--- src/rtl/video_sprite_motion_pkg.sv ---
// Shared types and offsets for the sprite motion controller.
// Holds the FSM state enum and the remote/local register offsets.
package video_sprite_motion_pkg;

  typedef enum logic [1:0] {
    IDLE = 2'd0,
    WR_X = 2'd1,
    WR_Y = 2'd2
  } state_e;

  localparam int unsigned REM_CTRL = 32'h0;
  localparam int unsigned REM_X    = 32'h4;
  localparam int unsigned REM_Y    = 32'h8;

  localparam int unsigned LOC_CTRL = 32'h0;
  localparam int unsigned LOC_XVEL = 32'h4;
  localparam int unsigned LOC_YVEL = 32'h8;

endpackage

--- src/rtl/video_sprite_motion_axis.sv ---
// One-axis position/velocity step with edge handling.
// SPRITE_MOTION_BOUNCE_EN selects bounce; otherwise the position wraps.
module video_sprite_motion_axis (
  input  logic [15:0] pos,
  input  logic [15:0] vel,
  input  logic [15:0] max,
  output logic [15:0] nxt_pos,
  output logic [15:0] nxt_vel
);

  logic signed [16:0] nxt;
  logic signed [16:0] lim;

  always_comb begin
    nxt     = $signed({1'b0, pos}) + $signed({vel[15], vel});
    lim     = $signed({1'b0, max});
    nxt_pos = nxt[15:0];
    nxt_vel = vel;
    if (nxt < 0) begin
`ifdef SPRITE_MOTION_BOUNCE_EN
      nxt_pos = '0;
      nxt_vel = -vel;
`else
      nxt_pos = max;
`endif
    end else if (nxt > lim) begin
`ifdef SPRITE_MOTION_BOUNCE_EN
      nxt_pos = max;
      nxt_vel = -vel;
`else
      nxt_pos = '0;
`endif
    end
  end

endmodule

--- src/rtl/video_sprite_motion_ctrl.sv ---
// Sprite motion controller: CPU passthrough plus per-frame x/y writes.
// Edge behaviour set by SPRITE_MOTION_BOUNCE_EN (bounce) or wrap by default.
module video_sprite_motion_ctrl
  import video_sprite_motion_pkg::*;
#(
  parameter int ADDR_W       = 13,
  parameter int H_DISPLAY    = 640,
  parameter int V_DISPLAY    = 480,
  parameter int SPRITE_HSIZE = 32,
  parameter int SPRITE_VSIZE = 32,
  parameter int X_ORIGIN     = 0,
  parameter int Y_ORIGIN     = 0,
  parameter int X_VEL        = 1,
  parameter int Y_VEL        = 1
) (
  input  logic              clk,
  input  logic              rst,
  input  logic              avs_write,
  input  logic [ADDR_W:0]   avs_address,
  input  logic [31:0]       avs_writedata,
  input  logic              frame_tick,
  output logic              avm_write,
  output logic [ADDR_W-1:0] avm_address,
  output logic [31:0]       avm_writedata
);

  localparam logic [ADDR_W-1:0] A_X    = ADDR_W'(REM_X);
  localparam logic [ADDR_W-1:0] A_Y    = ADDR_W'(REM_Y);
  localparam logic [ADDR_W-1:0] L_CTRL = ADDR_W'(LOC_CTRL);
  localparam logic [ADDR_W-1:0] L_XV   = ADDR_W'(LOC_XVEL);
  localparam logic [ADDR_W-1:0] L_YV   = ADDR_W'(LOC_YVEL);
  localparam logic [15:0] MAX_X = 16'(H_DISPLAY - SPRITE_HSIZE);
  localparam logic [15:0] MAX_Y = 16'(V_DISPLAY - SPRITE_VSIZE);

  state_e            state_q, state_d;
  logic [15:0]       pos_x_q, pos_x_d;
  logic [15:0]       pos_y_q, pos_y_d;
  logic [15:0]       x_vel_q, x_vel_d;
  logic [15:0]       y_vel_q, y_vel_d;
  logic              en_q, en_d;
  logic [15:0]       nx_pos, nx_vel;
  logic [15:0]       ny_pos, ny_vel;
  logic              pt_wr, loc_wr;
  logic [ADDR_W-1:0] off;

  assign off    = avs_address[ADDR_W-1:0];
  assign pt_wr  = avs_write & ~avs_address[ADDR_W];
  assign loc_wr = avs_write &  avs_address[ADDR_W];

  video_sprite_motion_axis u_axis_x (
    .pos     (pos_x_q),
    .vel     (x_vel_q),
    .max     (MAX_X),
    .nxt_pos (nx_pos),
    .nxt_vel (nx_vel)
  );

  video_sprite_motion_axis u_axis_y (
    .pos     (pos_y_q),
    .vel     (y_vel_q),
    .max     (MAX_Y),
    .nxt_pos (ny_pos),
    .nxt_vel (ny_vel)
  );

  always_comb begin
    state_d       = state_q;
    pos_x_d       = pos_x_q;
    pos_y_d       = pos_y_q;
    x_vel_d       = x_vel_q;
    y_vel_d       = y_vel_q;
    en_d          = en_q;
    avm_write     = 1'b0;
    avm_address   = '0;
    avm_writedata = '0;

    if (loc_wr) begin
      unique case (1'b1)
        (off == L_CTRL): en_d    = avs_writedata[0];
        (off == L_XV):   x_vel_d = avs_writedata[15:0];
        (off == L_YV):   y_vel_d = avs_writedata[15:0];
        default: ;
      endcase
    end

    // CPU owns the bus; a CPU write of the pending axis retires that step
    if (pt_wr) begin
      avm_write     = 1'b1;
      avm_address   = off;
      avm_writedata = avs_writedata;
      if (off == A_X) pos_x_d = avs_writedata[15:0];
      if (off == A_Y) pos_y_d = avs_writedata[15:0];
      if (state_q == WR_X && off == A_X) state_d = WR_Y;
      if (state_q == WR_Y && off == A_Y) state_d = IDLE;
    end else if (!rst) begin
      unique case (state_q)
        IDLE: begin
          if (frame_tick && en_q) begin
            pos_x_d = nx_pos;
            x_vel_d = nx_vel;
            pos_y_d = ny_pos;
            y_vel_d = ny_vel;
            state_d = WR_X;
          end
        end
        WR_X: begin
          avm_write     = 1'b1;
          avm_address   = A_X;
          avm_writedata = {16'b0, pos_x_q};
          state_d       = WR_Y;
        end
        WR_Y: begin
          avm_write     = 1'b1;
          avm_address   = A_Y;
          avm_writedata = {16'b0, pos_y_q};
          state_d       = IDLE;
        end
        default: state_d = IDLE;
      endcase
    end
  end

  always_ff @(posedge clk) begin
    if (rst) begin
      state_q <= IDLE;
      pos_x_q <= 16'(X_ORIGIN);
      pos_y_q <= 16'(Y_ORIGIN);
      x_vel_q <= 16'(X_VEL);
      y_vel_q <= 16'(Y_VEL);
      en_q    <= 1'b0;
    end else begin
      state_q <= state_d;
      pos_x_q <= pos_x_d;
      pos_y_q <= pos_y_d;
      x_vel_q <= x_vel_d;
      y_vel_q <= y_vel_d;
      en_q    <= en_d;
    end
  end

endmodule

--- config.mk ---
export PLATFORM = ihp-sg13g2
export DESIGN_NAME = video_sprite_motion_ctrl
export DESIGN_NICKNAME = d
export VERILOG_FILES = /design/src/rtl/video_sprite_motion_pkg.sv /design/src/rtl/video_sprite_motion_axis.sv /design/src/rtl/video_sprite_motion_ctrl.sv
export SDC_FILE = /design/constraint.sdc
export NUM_CORES = 1
export LEC_CHECK = 0
export BUFFER_PORTS_ARGS = -buffer_cell sg13g2_buf_2
export CORE_UTILIZATION = 50
export CTS_BUF_LIST = sg13g2_buf_8
export CTS_CLUSTER_DIAMETER = 100
export DETAILED_ROUTE_END_ITERATION = 12
export MAX_ROUTING_LAYER = Metal4
export PLACE_DENSITY = 0.8
export SYNTH_ARGS = -nofsm -noshare
export SYNTH_HDL_FRONTEND = slang
export SYNTH_SLANG_ARGS = --single-unit
--- constraint.sdc ---
create_clock -name clk -period 2.2 [get_ports clk]
set_input_delay 0.44 -clock clk [delete_from_list [all_inputs] [get_ports clk]]
set_output_delay 0.44 -clock clk [all_outputs]
set_load 0.05 [all_outputs]
After elaboration in Yosys (flattened, before gate mapping)

Cells that the tools add are included.

ROM bits: 0
Output and inout bits: 46
Memory bits (writable): 0
Latch bits: 0
Bits in registers: 67
Memories: 0

Shift operators: 0
Add/sub/neg operators: 2
Reductions and logical operators: 12
Bitwise logic cells: 3
Eq/ne operators: 9
Multipliers: 0
Div/mod/pow operators: 0
Order comparisons: 4
Mux-type cells: 36

Operators with widths:

| operator                                                    | count |
|---|---|
| two-way mux 16 bit                                          | 23 |
| adder 17 x 16 -> 17 bit                                     | 2 |
| less-than comparator 17 x 1 -> 1 bit, second input constant | 2 |
| two-way mux 32 bit                                          | 1 |
| one-hot mux 16 bit (2 select lines)                         | 1 |
| > comparator 17 x 10 -> 1 bit, second input constant        | 1 |
| > comparator 17 x 11 -> 1 bit, second input constant        | 1 |
| equality test 13 x 3 -> 1 bit, second input constant        | 1 |
| equality test 13 x 4 -> 1 bit, second input constant        | 1 |
| logical NOT 13 bit                                          | 1 |
| two-way mux 13 bit                                          | 1 |
| two-way mux 2 bit                                           | 4 |
| one-hot mux 4 bit (2 select lines)                          | 1 |
| != test 3 bit, second input constant                        | 2 |
| AND reduction 3 bit                                         | 2 |
| two-way mux 4 bit                                           | 1 |
| != test 2 x 1 -> 1 bit, second input constant               | 2 |
| one-hot mux 2 bit (2 select lines)                          | 1 |
| AND reduction 2 bit                                         | 2 |
| nonzero test 2 bit                                          | 2 |
| logical AND 1 bit                                           | 3 |
| two-way mux 1 bit                                           | 3 |
| != test 3 x 1 -> 1 bit, second input constant               | 1 |
| AND 1 bit                                                   | 2 |
| 5 further kinds                                             | 5 |

Logic depth before layout (Yosys ltp)

Gate-level depths: netlist (run 1).

Word-level depth: 7
Mapped depth: 16
Mapped depth without buffers: 11

Modules after synthesis

Synthesis (run 1) repeated with hierarchy kept, for this count alone.

Cell total of the unflattened synthesis: 1416
Area total of the unflattened synthesis: 17068.4 um^2

Modules (own cells, without submodules):

| module                   | seq. area each (um^2) | area an instance (um^2) | cells an instance | instances |
|---|---|---|---|---|
| video_sprite_motion_ctrl | 3282.2                | 8726.7                  | 556               | 1 |
| video_sprite_motion_axis | 0.0                   | 4170.9                  | 430               | 2 |

Worst setup path after synthesis (run 1)

Ideal clock, no wire load.

Path kind: reg2reg
Start: reg pos_x_q[0]
End: reg pos_x_q[7]
Data arrival time: 1.819 ns
Stages on the path, launching flop included: 14
Setup slack: 0.251 ns
Path buffers: 2
Cell sequence: dfrbpq_1 buf_8 a22oi_1 nor2_2 a221oi_1 or4_1 a21oi_2 and2_1 a221oi_1 or4_1 a221oi_1 buf_4 nand4_1 o21ai_1

Cells in the longest elaborated chain, start to end: 7
Elaborated cells between the ends (all ways): 8
Classes of those cells: add/sub: 1; order compare: 2; mux: 5

Ends and longest elaborated chain:

| element                       | line                            | source |
|---|---|---|
| start, declared               | video_sprite_motion_ctrl.sv:36  | `logic [15:0] pos_x_q, pos_x_d;` |
| start signal, assigned        | video_sprite_motion_ctrl.sv:126 | `pos_x_q <= 16'(X_ORIGIN);` |
| start signal, assigned        | video_sprite_motion_ctrl.sv:133 | `pos_x_q <= pos_x_d;` |
| adder 17 x 16 -> 17 bit *     | video_sprite_motion_axis.sv:15  | `nxt = $signed({1'b0, pos}) + $signed({vel[15], vel});` |
| > comparator 17 x 11 -> 1 bit | video_sprite_motion_axis.sv:26  | `end else if (nxt > lim) begin` |
| two-way mux 16 bit            | video_sprite_motion_axis.sv:26  |  |
| two-way mux 16 bit *          | video_sprite_motion_axis.sv:19  | `if (nxt < 0) begin` |
| two-way mux 16 bit *          | video_sprite_motion_ctrl.sv:98  | `if (frame_tick && en_q) begin` |
| two-way mux 16 bit *          | video_sprite_motion_ctrl.sv:96  | `unique case (state_q)` |
| two-way mux 16 bit *          | video_sprite_motion_ctrl.sv:87  | `if (pt_wr) begin` |

Mark *: on every way between the ends. The rest lies on a longest branch, timed or not. The select of a mux whose other input is x is not followed.
A chain may end at the register's enable or synchronous reset.

Worst setup path after layout (run 1)

Start: reg y_vel_q[0]
End: reg pos_y_q[4]

Cells in the longest elaborated chain, start to end: 7
Elaborated cells between the ends (all ways): 8
Classes of those cells: add/sub: 1; order compare: 2; mux: 5

Ends and longest elaborated chain:

| element                       | line                            | source |
|---|---|---|
| start, declared               | video_sprite_motion_ctrl.sv:39  | `logic [15:0] y_vel_q, y_vel_d;` |
| start signal, assigned        | video_sprite_motion_ctrl.sv:129 | `y_vel_q <= 16'(Y_VEL);` |
| start signal, assigned        | video_sprite_motion_ctrl.sv:136 | `y_vel_q <= y_vel_d;` |
| adder 17 x 16 -> 17 bit *     | video_sprite_motion_axis.sv:15  |  |
| > comparator 17 x 10 -> 1 bit | video_sprite_motion_axis.sv:26  |  |
| two-way mux 16 bit            | video_sprite_motion_axis.sv:26  |  |
| two-way mux 16 bit *          | video_sprite_motion_axis.sv:19  |  |
| two-way mux 16 bit *          | video_sprite_motion_ctrl.sv:98  |  |
| two-way mux 16 bit *          | video_sprite_motion_ctrl.sv:96  |  |
| two-way mux 16 bit *          | video_sprite_motion_ctrl.sv:87  |  |
| end signal, assigned          | video_sprite_motion_ctrl.sv:127 | `pos_y_q <= 16'(Y_ORIGIN);` |
| end signal, assigned          | video_sprite_motion_ctrl.sv:134 | `pos_y_q <= pos_y_d;` |
| end, declared                 | video_sprite_motion_ctrl.sv:37  | `logic [15:0] pos_y_q, pos_y_d;` |

Marked as above.

==> results.yml, run 1 <==
status:
  outcome: "complete, but fails checks"
  violations: "max-fanout violations"
clock_network:
  clkLatencyLatePin_ns: 0.23
  cts_inserted_buffers: 17
  cts_root_buf: "buf_8"
  cts.sinks: 67
  clock_path_buffers: 2
  htree_levels: 4
  cts_hold_buf: 0
  cts_tree: "done"
  cts.clk_slew.worst_paths_ns: 0.03
power_and_ir_drop:
  p_total_mw: 2.82
  seqPwrFrac_pct: 58.4
  ir_drop_v: 0.00429
  comb_power_share_pct: 7.8
  switching_share_pct: 18.8
  internal_power_mw: 2.29
  leakagePower_nw: 537
  power.switching_mw: 0.530
  power.density_nw_per_um2: 229
  clkPwrFrac_pct: 33.7
routing:
  wl_per_cell_microns: 23.4
  final_antenna_net_count: 0
  metal2_length_microns: 11900
  drt_iter0_markers: 388
  wl_microns: 24400
  drc: 0
  vias: 6316
  vias_per_cell: 6.05
  wl_metal4_microns: 1060
  wl_metal3_microns: 11500
  dr.pass1.iters: 4
sta:
  relSlewSlack_pct: 86.7
  hold_viol: 0
  finalWorstPathRequiredPeriod_ns: 2.10
  fin_hold_ws_ns: 0.317
  timing.final.crit_share_pct: 95.6
  finClkSkew_ns: 0.00878
  rsz0062_at_grt: "true"
  timing.final.ws_setup_ns: 0.0969
  drv_fanout: 1
  fmax_mhz: 475
  finalSetupViolCount: 0
  final-max-slew-violation-count: 0
  tightest_slew_ns: 0.334
die:
  num_rows: 37
  core_area_sq_um: 20200
  taps: 0
  dieArea_sq_um: 32400
  pin_count: 96
  die_height_microns: 180
  start_util_pct: 52.0
  fp.dieW_microns: 180
cells_and_area:
  diodes: 0
  drive_gt1_share_pct: 14.3
  finalInstanceArea_sq_um: 12300
  syn2layout_area_growth_pct: 17.2
  nets: 1083
  final_core_utilization_pct: 60.9
  nFillCells: 1173
critical_path:
  critPathMaxStageDelay_ns: 0.33
  start_kind: "flop"
  cp-end-kind: "flop"
  cp.required_ns: 2.30
  cp_slowest_cell: "a221oi_1"
  cp.arrival_ns: 2.21
  cp_cell_sequence: "a22oi_1 > o21ai_1 > a221oi_1 > a21o_2 > a21oi_2 > o21ai_1 > nand4_1 > nor4_2 > and4_2 > a22oi_1 > a21oi_1"
  worstSetupPathType: "flop to flop"
  crit_fanout: 6
logic_synthesis:
  synth-seq-cells: 67
  synth_cells: 841
  yosysTopAreaCellShare_pct: 31.3
  synth_commonest_cells: "132 x nand2_1, 99 x a21oi_1, 67 x dfrbpq_1"
  ys.flop_type: "dfrbpq_1"
  synth_cell_types: 36
  synth_most_common_cell: "nand2_1"
  syn_area_sq_um: 10500
  synth.area.top_cells: "dfrbpq_1 31%, nand2_1 9.1%, a21oi_1 8.6%"
  synth_warnings: 1
  synth_top_area_cell: "dfrbpq_1"
  seq_area_frac_synth_pct: 31.3
  avgSynthCellArea_sq_um: 12.5
global_routing:
  grt_pass1_vias: 6241
  overflow: 0
  grt_pass1_wl_microns: 38300
  grt_max_degree: 17
  antenna_found_initial: 0
  track_usage_pct: 14.0
place:
  hpwlAfterDp_microns: 19500
  pre_cts_ws_ns: 0.0880
  place_congestion: 0.767
  place_area_sq_um: 11600
  port_buffers: 95
run:
  cap_violations: 0
min_path:
  hp-class: "flop to flop"
## power by group through the flow
stage	Combinational [mW]	Clock (mW)	Sequential, mW
2_1_floorplan	0.127	0	1.66
3_3_place_gp	0.213	0	1.66
3_5_place_dp	0.216	0	1.66
4_1_cts	0.217	0.964	1.65
5_1_grt	0.238	1.02	1.65
6_report	0.221	0.953	1.65
## cells by family after synthesis
family,Yosys count,synth area share (%)
buffers and inverters,115,8.83
AO/OA/AOI/OAI,229,21.8
multiplexers,8,1.38
XOR/XNOR,43,5.94
AND/OR/NAND/NOR,378,30.7
other,1,0.0691
flip-flops,67,31.3
## worst paths after layout
kind | startpoint | depth (start not counted) | slack, ns | endpoint
setup / recovery | y_vel_q[0] | 11 | 0.1 | pos_y_q[4]
hold / removal | x_vel_q[15] | 2 | 0.32 | x_vel_q[15]
setup reg to reg | y_vel_q[0] | 11 | 0.1 | pos_y_q[4]
hold reg to reg | x_vel_q[15] | 2 | 0.32 | x_vel_q[15]
## critical path, delay by kind of cell, from the launching register on
| family | cells | cell delay, ns |
|---|---|---|
| simple gates | 3 | 0.68 |
| flops | 1 | 0.20 |
| compound gates | 8 | 1.09 |
## layout make-up
cell class              instances  area [sq um]  area share [%]
multi-input cells             658          6310            51.2
flip-flops and latches         67          3300            26.8
repair buffers                191          1580            12.8
tie cells                      67           486            3.95
clock buffers                  17           401            3.26
inverters                      31           169            1.37
clock inverters                13          70.8           0.575
## registers in the layout, indices dropped and copies added (netlist names)
register and count:
pos_x_q 16, pos_y_q 16, x_vel_q 16, y_vel_q 16, state_q 2, en_q 1
## cell usage in the layout, fill, tap and decap left out, types with 5 or more instances in the layout
master / count
nand2_1: 132
buf_2: 105
a21oi_1: 97
buf_1: 86
tiehi: 67
o21ai_1: 66
nor2_1: 58
dfrbpq_1: 58
and2_1: 47
inv_1: 44
nand3_1: 38
xnor2_1: 32
a22oi_1: 31
nor3_1: 21
a221oi_1: 18
buf_8: 17
or2_1: 15
nand4_1: 14
nor2b_1: 12
a21o_1: 11
xor2_1: 11
nand2b_1: 9
dfrbpq_2: 9
nor4_1: 7
mux2_1: 7
a21oi_2: 5
and3_1: 5
## metrics by stage
stage / instances / setup TNS [ns]
global route: 1044 / -0.215
global placement: 993 / 0
finish: 1044 / 0
detailed placement: 993 / 0
floorplan: 907 / 0
CTS: 1023 / 0
## timing repair
item / 4_1_cts / 5_1_grt
hold endpoints to repair: 0 / 0
setup endpoints to repair: 0 / 19
setup buffers: 0 / 21
resized for setup: 0 / 22
## metal layers
metal	track usage (%)	part of all wire, %
Metal2	24.6	49
Metal3	16.8	47
Metal5	-	0
Metal4	0.0419	4.3
No activity file was read; power rests on OpenSTA's default activity.
==> inputs of run 2 (changes only) <==
--- a/config.mk
+++ b/config.mk
@@ -5,13 +5,14 @@
 export SDC_FILE = /design/constraint.sdc
 export NUM_CORES = 1
 export LEC_CHECK = 0
+export ABC_AREA = 1
 export BUFFER_PORTS_ARGS = -buffer_cell sg13g2_buf_2
 export CORE_UTILIZATION = 50
 export CTS_BUF_LIST = sg13g2_buf_8
 export CTS_CLUSTER_DIAMETER = 100
 export DETAILED_ROUTE_END_ITERATION = 12
 export MAX_ROUTING_LAYER = Metal4
-export PLACE_DENSITY = 0.8
+export PLACE_DENSITY = 0.82
 export SYNTH_ARGS = -nofsm -noshare
 export SYNTH_HDL_FRONTEND = slang
 export SYNTH_SLANG_ARGS = --single-unit
==> constraint.sdc (replaced) <==
create_clock -name clk -period 2.55 [get_ports clk]
set_input_delay 0.51 -clock clk [delete_from_list [all_inputs] [get_ports clk]]
set_output_delay 0.51 -clock clk [all_outputs]
set_load 0.05 [all_outputs]
==> run 2 against run 1 <==
Net effect: the flow still finishes with violations (max-fanout violations); flip-flop and latch count unchanged; clock skew decreased by 0.0053 ns; synthesized cell count down 14%; cell count fell by 10%; total power is 8.7% higher; via count fell by 20%.
==> results.yml, run 2 <==
routing:
  final_antenna_net_count: 0
  drc: 0
  vias: 5026
  drt_iter0_markers: 267
  dr.pass1.iters: 4
  vias_per_cell: 5.36
  wl_microns: 19000
  wl_per_cell_microns: 20.2
logic_synthesis:
  synth_cells: 723
  synth.area.top_cells: "dfrbpq_1 37%, nand2_1 11%, o21ai_1 8.5%"
  synth_top_area_cell: "dfrbpq_1"
  synth_cell_types: 28
  syn_area_sq_um: 8780
  avgSynthCellArea_sq_um: 12.1
  synth_warnings: 1
  synth_commonest_cells: "133 x nand2_1, 88 x inv_1, 82 x o21ai_1"
  ys.flop_type: "dfrbpq_1"
  synth_most_common_cell: "nand2_1"
  synth-seq-cells: 67
  yosysTopAreaCellShare_pct: 37.4
  seq_area_frac_synth_pct: 37.4
critical_path:
  worstSetupPathType: "flop to flop"
  cp.arrival_ns: 2.39
  cp.required_ns: 2.65
  cp_common_cell: "nand2_2"
  start_kind: "flop"
  critPathMaxStageDelay_ns: 0.23
  cp-end-kind: "flop"
  cp_cell_sequence: "nand2_2 > o21ai_1 > nand2_2 > nand3_1 > nand3_1 > nand3_1 > nand3_1 > nand2b_2 > nand2_2 > o21ai_1 > nand2_2 > nand2_2 > nand3_1 > nand2_2 > nand3_1 > nor2b_1 > nor2_1 > nand2_2 > nor2_2 > nand2b_1 > a21oi_2"
  cp_slowest_cell: "dfrbpq_1"
  crit_fanout: 6
clock_network:
  cts_hold_buf: 0
  cts.clk_slew.worst_paths_ns: 0.03
  cts_tree: "done"
  cts.sinks: 67
  clkLatencyLatePin_ns: 0.22
  htree_levels: 4
  cts_root_buf: "buf_8"
  clock_path_buffers: 2
  cts_inserted_buffers: 17
sta:
  tightest_slew_ns: 0.271
  timing.final.crit_share_pct: 89.8
  drv_fanout: 1
  finalWorstPathRequiredPeriod_ns: 2.29
  rsz0062_at_grt: "false"
  fmax_mhz: 437
  hold_viol: 0
  final-max-slew-violation-count: 0
  relSlewSlack_pct: 89.2
  final.setup.tns_ns: 0
  finalSetupViolCount: 0
  finClkSkew_ns: 0.00344
place:
  port_buffers: 95
  hpwlAfterDp_microns: 15600
  place_congestion: 0.787
global_routing:
  overflow: 0
  track_usage_pct: 13.2
  antenna_found_initial: 0
  grt_pass1_vias: 5118
  grt_pass1_wl_microns: 30900
  grt_max_degree: 17
die:
  pin_count: 96
  taps: 0
  start_util_pct: 51.7
  core_area_sq_um: 17000
  dieArea_sq_um: 28100
  fp.dieW_microns: 167
  die_height_microns: 167
  num_rows: 34
cells_and_area:
  diodes: 0
  nFillCells: 946
  nets: 976
  final_common_cell: "nand2_1"
  drive_gt1_share_pct: 14.7
  final_cell_mix: "133 x nand2_1, 101 x inv_1, 96 x buf_2"
  multi_input_area_sq_um: 4780
  seq_area_sq_um: 3280
  syn2layout_area_growth_pct: 22.7
power_and_ir_drop:
  ir_drop_v: 0.00607
  p_total_mw: 3.07
  power.density_nw_per_um2: 285
  leakagePower_nw: 438
status:
  violations: "max-fanout violations"
  outcome: "complete, but fails checks"
run:
  cap_violations: 0
min_path:
  hp-class: "flop to flop"
## run 2: cell count changes after synthesis, sizes merged, moves of 18 or more
cell and change:
and2 -41, a221oi -18, xnor2 -19, nor2b +19, a22oi -24, nor3 -18, buf -55, a21oi -23
inv +57
## run 2: logic make-up (layout without fill, tap and decap cells)
family,count (synthesis),in the layout,share of synthesized area [%]
other,1,67,0.0827
DFF,67,67,37.4
buffers and inverters,117,265,8.02
and+or+nand+nor,336,336,31.2
xor gates and xnor gates,29,29,4.80
AOI/OAI and AO/OA,173,173,18.5
## run 2: report_power, final
| group | internal (mW) | total (mW) | switching (mW) |
|---|---|---|---|
| logic | 0.224 | 0.630 | 0.406 |
| clock network | 0.500 | 0.818 | 0.318 |
| registers | 1.55 | 1.62 | 0.0708 |
| total | 2.27 | 3.07 | 0.794 |
## run 2: final cells by class
class                      instances  share of cell area, %
timing repair buffer             147                   11.7
inverter                          88                   4.45
tie                               67                   4.52
clock inverter                    13                  0.657
multi-input combinational        538                   44.4
clock buffer                      17                   3.72
sequential                        67                   30.5
## run 2: what timing repair did
item / 4_1_cts / 5_1_grt
setup buffers: 0 / 3
resized for setup: 0 / 1
endpoints found under the setup margin: 0 / 12
## run 2: final timing paths
check / startpoint / end / slack (ns) / depth (start not counted)
setup / recovery: pos_y_q[0] / pos_y_q[3] / 0.26 / 21
hold / removal: x_vel_q[3] / x_vel_q[3] / 0.30 / 2
setup reg to reg: pos_y_q[0] / pos_y_q[3] / 0.26 / 21
hold reg to reg: x_vel_q[3] / x_vel_q[3] / 0.30 / 2
## run 2: critical path, delay by kind of cell, from the launching register on
kind | cells | cell delay (ns)
flip-flops | 1 | 0.23
AND/OR/NAND/NOR | 18 | 1.55
AO/OA/AOI/OAI | 3 | 0.39
## run 2: per-stage QoR
stage	util, %	cells	setup slack [ns]	hold WS (ns)	area (sq um)
floorplan	-	789	0.372	0.276	9260
global placement	60.5	904	0.270	0.290	10300
detailed placement	60.5	904	0.203	0.296	10300
CTS	63.3	934	0.206	0.303	10700
global route	63.5	937	0.00514	0.324	10800
finish	63.5	937	0.260	0.303	10800
## run 2: per-layer routing
layer	wire length, microns	global-route usage (%)	up-vias
Metal5	0	-	-
Metal4	774	0	0
Metal3	8680	15.0	139
Metal2	9510	23.9	2168
Metal1	-	-	2719
==> inputs of run 3 (changes only) <==
--- a/config.mk
+++ b/config.mk
@@ -13,6 +13,7 @@
 export DETAILED_ROUTE_END_ITERATION = 12
 export MAX_ROUTING_LAYER = Metal4
 export PLACE_DENSITY = 0.82
+export REMOVE_ABC_BUFFERS = 1
 export SYNTH_ARGS = -nofsm -noshare
 export SYNTH_HDL_FRONTEND = slang
 export SYNTH_SLANG_ARGS = --single-unit
==> run 3 against run 2 <==
Net effect: the flow still finishes with violations (max-fanout violations); critical path depth is 11 lower; non-clock buffer count is 2 lower; critical path type is now primary input to output port; wire length is 2.3% higher; critical endpoint is now avm_writedata[1]; sequential power hardly changed; largest cell class unchanged; cell area is 0.10% higher; clock power is 0.5% higher; highest routed layer unchanged.
==> results.yml, run 3 (synthesis gave the netlist of run 2 again) <==
status:
  outcome: "complete, but fails checks"
  violations: "max-fanout violations"
sta:
  finalWorstPathRequiredPeriod_ns: 2.34
  finClkSkew_ns: 0.00577
  relSlewSlack_pct: 87.6
  fmax_mhz: 426
  tightest_slew_ns: 0.310
  finalSetupViolCount: 0
  final-max-slew-violation-count: 0
  timing.final.ws_setup_ns: 0.205
  drv_fanout: 1
  hold_viol: 0
  timing.final.crit_share_pct: 91.9
place:
  hpwlAfterDp_microns: 15700
  port_buffers: 95
  pre_cts_ws_ns: 0.177
  place_congestion: 0.784
die:
  start_util_pct: 51.7
  dieArea_sq_um: 28100
  die_height_microns: 167
  num_rows: 34
  fp.dieW_microns: 167
  taps: 0
  pin_count: 96
  core_area_sq_um: 17000
clock_network:
  clock_path_buffers: 2
  cts.sinks: 67
  htree_levels: 4
  cts_inserted_buffers: 17
  cts_root_buf: "buf_8"
  cts_tree: "done"
  clkLatencyLatePin_ns: 0.23
  cts_hold_buf: 0
  cts.clk_slew.worst_paths_ns: 0.03
critical_path:
  worstSetupPathType: "primary input to output port"
  cp.arrival_ns: 1.83
  cp.required_ns: 2.04
  crit_fanout: 7
  start_kind: "primary input"
  cp-end-kind: "output port"
  reg2reg_slack_ns: 0.21
power_and_ir_drop:
  power.density_nw_per_um2: 286
  ir_drop_v: 0.00404
  leakagePower_nw: 434
cells_and_area:
  nFillCells: 960
  syn2layout_area_growth_pct: 22.8
  final_core_utilization_pct: 63.5
  final_common_cell: "nand2_1"
  nets: 974
  diodes: 0
  final_cell_mix: "133 x nand2_1, 101 x inv_1, 101 x buf_2"
  drive_gt1_share_pct: 15.6
routing:
  drc: 0
  dr.pass1.iters: 4
  drt_iter0_markers: 212
  vias: 5083
  vias_per_cell: 5.44
  final_antenna_net_count: 0
  wl_microns: 19400
  wl_per_cell_microns: 20.8
global_routing:
  grt_max_degree: 17
  grt_pass1_vias: 5222
  grt_pass1_wl_microns: 31200
  overflow: 0
  track_usage_pct: 13.3
  antenna_found_initial: 0
run:
  cap_violations: 0
min_path:
  hp-class: "flop to flop"
-- run 3: metal layers --
| metal | wire, microns | global-route usage [%] |
|---|---|---|
| Metal3 | 9350 | 16.2 |
| Metal2 | 9570 | 22.8 |
| Metal5 | 0 | - |
| Metal4 | 496 | 0 |
-- run 3: worst paths after layout --
check / end / depth (start not counted) / startpoint
setup / recovery: avm_writedata[1] / 10 / avs_write
hold reg to reg: x_vel_q[9] / 2 / x_vel_q[9]
hold / removal: x_vel_q[9] / 2 / x_vel_q[9]
setup reg to reg: pos_y_q[2] / 21 / y_vel_q[0]
-- run 3: metrics by stage --
stage	TNS [ns]	instances	hold WS (ns)	area (sq um)	power (mW)
2_1_floorplan	-16.67	760	0.277	9030	2.06
3_3_place_gp	0	903	0.293	10300	2.25
3_5_place_dp	0	903	0.300	10300	2.26
4_1_cts	0	933	0.309	10800	3.09
5_1_grt	-0.0196	935	0.332	10800	3.22
6_report	0	935	0.308	10800	3.09
-- run 3: final cells by class --
| type | count | area, sq um | area share [%] |
|---|---|---|---|
| clock inverters | 13 | 70.8 | 0.657 |
| clock buffers | 17 | 401 | 3.72 |
| inverters | 88 | 479 | 4.44 |
| repair buffers | 145 | 1270 | 11.8 |
| tie cells | 67 | 486 | 4.51 |
| flip-flops and latches | 67 | 3280 | 30.5 |
| multi-input cells | 538 | 4780 | 44.4 |
-- run 3: report_power, final --
group	switching, mW	internal (mW)
clock	0.322	0.500
sequential	0.0629	1.55
combinational	0.420	0.229
-- run 3: repair_timing --
action	4_1_cts	5_1_grt
setup buffers	0	2
hold endpoints to repair	0	0
gates resized for setup	0	2
endpoints found under the setup margin	0	13
-- run 3: critical path: stages --
cell,delay (ns)
buf_2,0.05
inv_1,0.04
nor2_1,0.20
inv_1,0.17
buf_1,0.17
buf_1,0.17
nor2_1,0.18
a21oi_1,0.09
o21ai_1,0.07
buf_2,0.18
